[config.mk]
export PLATFORM = ihp-sg13g2
export DESIGN_NAME = tenv_wishbone_master
export DESIGN_NICKNAME = d
export VERILOG_FILES = /design/src/rtl/tenv_wishbone_master_pkg.sv /design/src/rtl/tenv_wb_watchdog.sv /design/src/rtl/tenv_wishbone_master.sv
export SDC_FILE = /design/constraint.sdc
export NUM_CORES = 1
export LEC_CHECK = 0
export BUFFER_PORTS_ARGS = -buffer_cell sg13g2_buf_4
export CORE_ASPECT_RATIO = 0.8
export CORE_MARGIN = 17
export CORE_UTILIZATION = 50
export DETAILED_ROUTE_END_ITERATION = 7
export HOLD_SLACK_MARGIN = 0.15
export PLACE_DENSITY = 0.82
export SETUP_SLACK_MARGIN = 0.3
export SYNTH_ARGS = -nofsm -noshare
export SYNTH_HDL_FRONTEND = slang
export SYNTH_SLANG_ARGS = --single-unit
[constraint.sdc]
create_clock -name clk_i -period 1.5 [get_ports clk_i]
set_input_delay 0.075 -clock clk_i [delete_from_list [all_inputs] [get_ports clk_i]]
set_output_delay 0.075 -clock clk_i [all_outputs]
set_load 0.005 [all_outputs]
[src/rtl/tenv_wishbone_master_pkg.sv]
// Shared types for the test-environment Wishbone initiator: FSM state encoding
// and watchdog counter width.
package tenv_wishbone_master_pkg;

  typedef enum logic [1:0] {
    ST_IDLE = 2'd0,
    ST_REQ  = 2'd1,
    ST_WAIT = 2'd2
  } wb_state_e;

  localparam int WDOG_W = 16;

endpackage

[src/rtl/tenv_wb_watchdog.sv]
// Cycle counter for the Wishbone initiator; clears while idle, counts while
// enabled, and flags terminal count at TIMEOUT-1.
module tenv_wb_watchdog
  import tenv_wishbone_master_pkg::*;
#(
  parameter int TIMEOUT = 16
) (
  input  logic clk_i,
  input  logic rst_i,
  input  logic clr_i,
  input  logic en_i,
  output logic tc_o
);

  logic [WDOG_W-1:0] cnt_q, cnt_d;

  always_comb begin
    cnt_d = cnt_q;
    if (clr_i) begin
      cnt_d = '0;
    end else if (en_i) begin
      cnt_d = cnt_q + 1'b1;
    end
  end

  always_ff @(posedge clk_i or negedge rst_i) begin
    if (!rst_i) begin
      cnt_q <= '0;
    end else begin
      cnt_q <= cnt_d;
    end
  end

  assign tc_o = (cnt_q == WDOG_W'(TIMEOUT - 1));

endmodule

[src/rtl/tenv_wishbone_master.sv]
// Single-outstanding pipelined Wishbone initiator: one host request becomes one
// cyc/stb transfer, with a watchdog that ends the cycle with err_o if no ack arrives.
module tenv_wishbone_master
  import tenv_wishbone_master_pkg::*;
#(
  parameter int WADDR   = 10,
  parameter int WDATA   = 8,
  parameter int TIMEOUT = 16
) (
  input  logic               clk_i,
  input  logic               rst_i,
  input  logic               req_i,
  input  logic               req_we_i,
  input  logic [3:0]         req_sel_i,
  input  logic [WADDR-1:0]   req_adr_i,
  input  logic [WDATA*4-1:0] req_dat_i,
  output logic               busy_o,
  output logic               done_o,
  output logic               err_o,
  output logic [WDATA*4-1:0] rdata_o,
  output logic               cyc_o,
  output logic               stb_o,
  output logic               we_o,
  output logic [3:0]         sel_o,
  output logic [WADDR-1:0]   adr_o,
  output logic [WDATA*4-1:0] dat_o,
  input  logic               stall_i,
  input  logic               ack_i,
  input  logic [WDATA*4-1:0] dat_i
);

  localparam int DW = WDATA * 4;

  wb_state_e        state_q, state_d;
  logic             busy_q, busy_d;
  logic             done_q, done_d;
  logic             err_q, err_d;
  logic [DW-1:0]    rdata_q, rdata_d;
  logic             cyc_q, cyc_d;
  logic             stb_q, stb_d;
  logic             we_q, we_d;
  logic [3:0]       sel_q, sel_d;
  logic [WADDR-1:0] adr_q, adr_d;
  logic [DW-1:0]    dat_q, dat_d;

  logic wd_clr, wd_tc;
  logic ack_ok, tmo;

  tenv_wb_watchdog #(
    .TIMEOUT(TIMEOUT)
  ) u_wdog (
    .clk_i (clk_i),
    .rst_i (rst_i),
    .clr_i (wd_clr),
    .en_i  (cyc_q),
    .tc_o  (wd_tc)
  );

  assign wd_clr = (state_q == ST_IDLE);

  // A stalled ack is not a qualifying ack; it wins over the watchdog only when qualifying.
  assign ack_ok = ((state_q == ST_REQ) && !stall_i && ack_i) ||
                  ((state_q == ST_WAIT) && ack_i);
  assign tmo    = (state_q != ST_IDLE) && wd_tc && !ack_ok;

  always_comb begin
    state_d = state_q;
    done_d  = 1'b0;
    err_d   = 1'b0;
    rdata_d = rdata_q;
    cyc_d   = cyc_q;
    stb_d   = stb_q;
    we_d    = we_q;
    sel_d   = sel_q;
    adr_d   = adr_q;
    dat_d   = dat_q;
    case (state_q)
      ST_IDLE: begin
        if (req_i) begin
          we_d    = req_we_i;
          sel_d   = req_sel_i;
          adr_d   = req_adr_i;
          dat_d   = req_dat_i;
          cyc_d   = 1'b1;
          stb_d   = 1'b1;
          state_d = ST_REQ;
        end
      end
      ST_REQ, ST_WAIT: begin
        if (ack_ok) begin
          cyc_d   = 1'b0;
          stb_d   = 1'b0;
          done_d  = 1'b1;
          state_d = ST_IDLE;
          if (!we_q) begin
            rdata_d = dat_i;
          end
        end else if (tmo) begin
          cyc_d   = 1'b0;
          stb_d   = 1'b0;
          done_d  = 1'b1;
          err_d   = 1'b1;
          state_d = ST_IDLE;
        end else if ((state_q == ST_REQ) && !stall_i) begin
          stb_d   = 1'b0;
          state_d = ST_WAIT;
        end
      end
      default: begin
        cyc_d   = 1'b0;
        stb_d   = 1'b0;
        state_d = ST_IDLE;
      end
    endcase
    busy_d = (state_d != ST_IDLE);
  end

  always_ff @(posedge clk_i or negedge rst_i) begin
    if (!rst_i) begin
      state_q <= ST_IDLE;
      busy_q  <= 1'b0;
      done_q  <= 1'b0;
      err_q   <= 1'b0;
      rdata_q <= '0;
      cyc_q   <= 1'b0;
      stb_q   <= 1'b0;
      we_q    <= 1'b0;
      sel_q   <= '0;
      adr_q   <= '0;
      dat_q   <= '0;
    end else begin
      state_q <= state_d;
      busy_q  <= busy_d;
      done_q  <= done_d;
      err_q   <= err_d;
      rdata_q <= rdata_d;
      cyc_q   <= cyc_d;
      stb_q   <= stb_d;
      we_q    <= we_d;
      sel_q   <= sel_d;
      adr_q   <= adr_d;
      dat_q   <= dat_d;
    end
  end

  assign busy_o  = busy_q;
  assign done_o  = done_q;
  assign err_o   = err_q;
  assign rdata_o = rdata_q;
  assign cyc_o   = cyc_q;
  assign stb_o   = stb_q;
  assign we_o    = we_q;
  assign sel_o   = sel_q;
  assign adr_o   = adr_q;
  assign dat_o   = dat_q;

endmodule

==> results.json <==
{
  "holdWs_ps": 306.1,
  "p_clk_frac": 0.164,
  "rsz0062_at_grt": "no",
  "grt_max_degree": 17,
  "vias_per_cell": 6.066,
  "hold_violations": 0,
  "drv_fanout": 1,
  "cts_buffer_depth": 2,
  "row_count": 28,
  "slew_headroom": 0.8945,
  "root_buffer": "buf_4",
  "setup_viol": 0,
  "via_count": 3664,
  "synth_area_leaders": "dfrbpq_1 (66%), mux2_1 (19%), xnor2_1 (1.9%), nor2_1 (1.8%), nor4_1 (1.3%)",
  "synthDistinctLibCells": 27,
  "wl_metal2_um": 12750,
  "h-tree-depth": 4,
  "power.total_mw": 9.494,
  "pin_count": 168,
  "reg2reg_from": "state_q[1]",
  "fin_crit_sh": 0.7804,
  "synth_top_area_share": 0.6601,
  "drt_iter0_markers": 338,
  "rr_worst_depth": 6,
  "cp_max_fo": 8,
  "min_from": "dat_i[18]",
  "die_width_um": 171.6,
  "ys_ff_latch": 102,
  "wl_metal3_um": 8649,
  "place.gp.congestion": 0.5525,
  "nets": 680,
  "grt_pass1_vias": 3820,
  "finClkSkew_ps": 7.242,
  "startpoint_type": "flip-flop",
  "die_area_um2": 24710,
  "hold_end": "rdata_o[18]",
  "period_minus_slack_ps": 1171,
  "max_freq_mhz": 854.3,
  "crit_path_end_kind": "flip-flop",
  "ff2ff_setup_slack_ps": 330,
  "synth_ff_type": "dfrbpq_1",
  "syn_to_final_growth_pct": 59.78,
  "postRouteAntennaNets": 0,
  "swShare": 0.2145,
  "clock_latency_ps": 340,
  "setup_slack_ps": 329.4,
  "n_antenna_cell": 0,
  "synth-xor-area-share": 0.02685,
  "synth_comb_area_leader": "multiplexers",
  "grt_use_total": 0.1200,
  "cts.clk_slew.worst_paths_ps": 40,
  "intPower_mw": 7.457,
  "synth_compound_area_frac": 0.02133,
  "hold_class": "input port to flip-flop",
  "place_hpwl_um": 13350,
  "worstMarginPinSlew_ps": 264.5,
  "drv_slew": 0,
  "crit_path_start": "state_q[1]",
  "drc": 0,
  "nWellTaps": 0,
  "p_leak_nw": 300.5,
  "cp_data_arrival_time_ps": 1390,
  "status": "complete, but fails checks",
  "muxShareOfSynthArea": 0.1894,
  "synth-simple-area-share": 0.08006,
  "syn_area_per_cell_um2": 25.92,
  "drtPass1Iterations": 4,
  "critPathKind": "flip-flop to flip-flop",
  "die_y_um": 144.1,
  "finalWirelength_um": 22550,
  "ir_drop_mv": 6.480,
  "grt_pass1_wl_um": 32620,
  "synth_cells": 292,
  "cts_sinks": 102,
  "synth-seq-area-share": 0.6601,
  "wl_per_cell_um": 37.34,
  "pre_cts_ws_ps": 197.4,
  "drv_cap": 0,
  "start_util": 0.5210,
  "io_buffer_count": 167,
  "worstPathRequired_ps": 1720,
  "metal4_length_um": 1158,
  "cts_buffers": 17,
  "cts_tree": "done",
  "yosysTopAreaCell": "dfrbpq_1",
  "comb_power_share": 0.267,
  "switchingPower_mw": 2.037,
  "syn_nets": 376,
  "hold_depth": 3,
  "antenna_found_initial": 0,
  "r2r-end": "rdata_o[1]",
  "seq_power_share": 0.569,
  "fin_tns_setup_ps": 0,
  "failed_checks": "fanout limit",
  "core_area_um2": 14530,
  "power_density_nw_per_um2": 785.0,
  "ys_warn_count": 1,
  "grt-ovfl-total": 0,
  "syn_area_um2": 7570,
  "drive_gt1_frac": 0.3427
}
==> metrics by stage <==
stage | util | cell area [um^2] | instances
final | 0.8324 | 12090 | 604
after global routing | 0.8324 | 12090 | 604
after CTS | 0.8258 | 12000 | 599
after detailed placement | 0.7002 | 10170 | 488
after global placement | 0.7002 | 10170 | 488
after floorplan | - | 7570 | 292
==> synth_stat cells, drive strengths merged (6+ instances only) <==
cell type	n
o21ai	6
inv	6
xnor2	10
a21oi	6
nand2	8
nand2b	6
dfrbpq	102
nor2	20
mux2	79
buf	11
nor4	9
==> sequential cells by signal (all words and copies together) (netlist names) <==
signal	flops
we_o	1
cyc_o	1
state_q	2
err_o	1
adr_o	10
stb_o	1
dat_o	32
done_o	1
u_wdog.cnt_q	16
busy_o	1
sel_o	4
rdata_o	32
==> placed cells by master, fill, tap and decap left out, types with 7 or more instances in the layout <==
master           n
buf_4          172
dfrbpq_1       100
dlygate4sd3_1   83
mux2_1          79
buf_1           31
nor2_1          19
buf_8           17
inv_1           16
xnor2_1         10
buf_2           10
nor4_1           7
nand2_1          7
==> power by group through the flow <==
stage	sequential [mW]	combinational (mW)	clock, mW
finish	5.40	2.53	1.56
global placement	5.34	2.20	0
detailed placement	5.38	2.24	0
CTS	5.34	2.40	1.51
floorplan	5.29	0.755	0
global route	5.48	2.68	1.66
==> logic make-up (layout without fill, tap and decap cells) <==
family,Yosys count,in the layout
AO/OA/AOI/OAI,16,16
XOR/XNOR,14,14
buffers and inverters,17,329
flip-flops,102,102
multiplexers,79,79
AND/OR/NAND/NOR,64,64
==> final cells by class <==
class,count,area (um^2)
clock buffers,17,391.9
clock inverters,10,54.43
fillers,409,2435
repair buffers,296,4177
inverters,6,32.66
flip-flops and latches,102,5000
multi-input cells,173,2439
==> what timing repair did <==
item                                   in CTS  in global routing
endpoints found under the hold margin     110                  0
setup endpoints to repair                  26                 75
hold buffers                               83                  0
pin swaps                                   1                  3
resized for setup                           5                 12
setup buffers                               1                  5
==> worst max-delay path: stages (launching register included) <==
cell and delay [ps]:
dfrbpq_2 220, nand2b_2 140, o21ai_1 160, nand3b_1 140, buf_4 130, buf_4 120, mux2_1 150
==> layer usage <==
layer | up-vias | global-route usage | part of all wire
Metal1 | 1740 | - | -
Metal2 | 1797 | 0.3296 | 0.57
Metal3 | 127 | 0.1596 | 0.38
Metal4 | 0 | 0.008133 | 0.051
Metal5 | - | 0 | 0
==> how the worst max path moves through the flow <==
| stage | endpoint | slack, ps | cells past startpoint |
|---|---|---|---|
| 3_5_place_dp | rdata_o[11] | 200 | 6 |
| 2_1_floorplan | rdata_o[0] | 440 | 6 |
| 4_1_cts | rdata_o[24] | 320 | 6 |
| 3_3_place_gp | rdata_o[2] | 280 | 6 |
| 5_1_grt | err_o | 300 | 4 |
| 6_report | rdata_o[1] | 330 | 6 |
No activity file was read; power rests on OpenSTA's default activity.
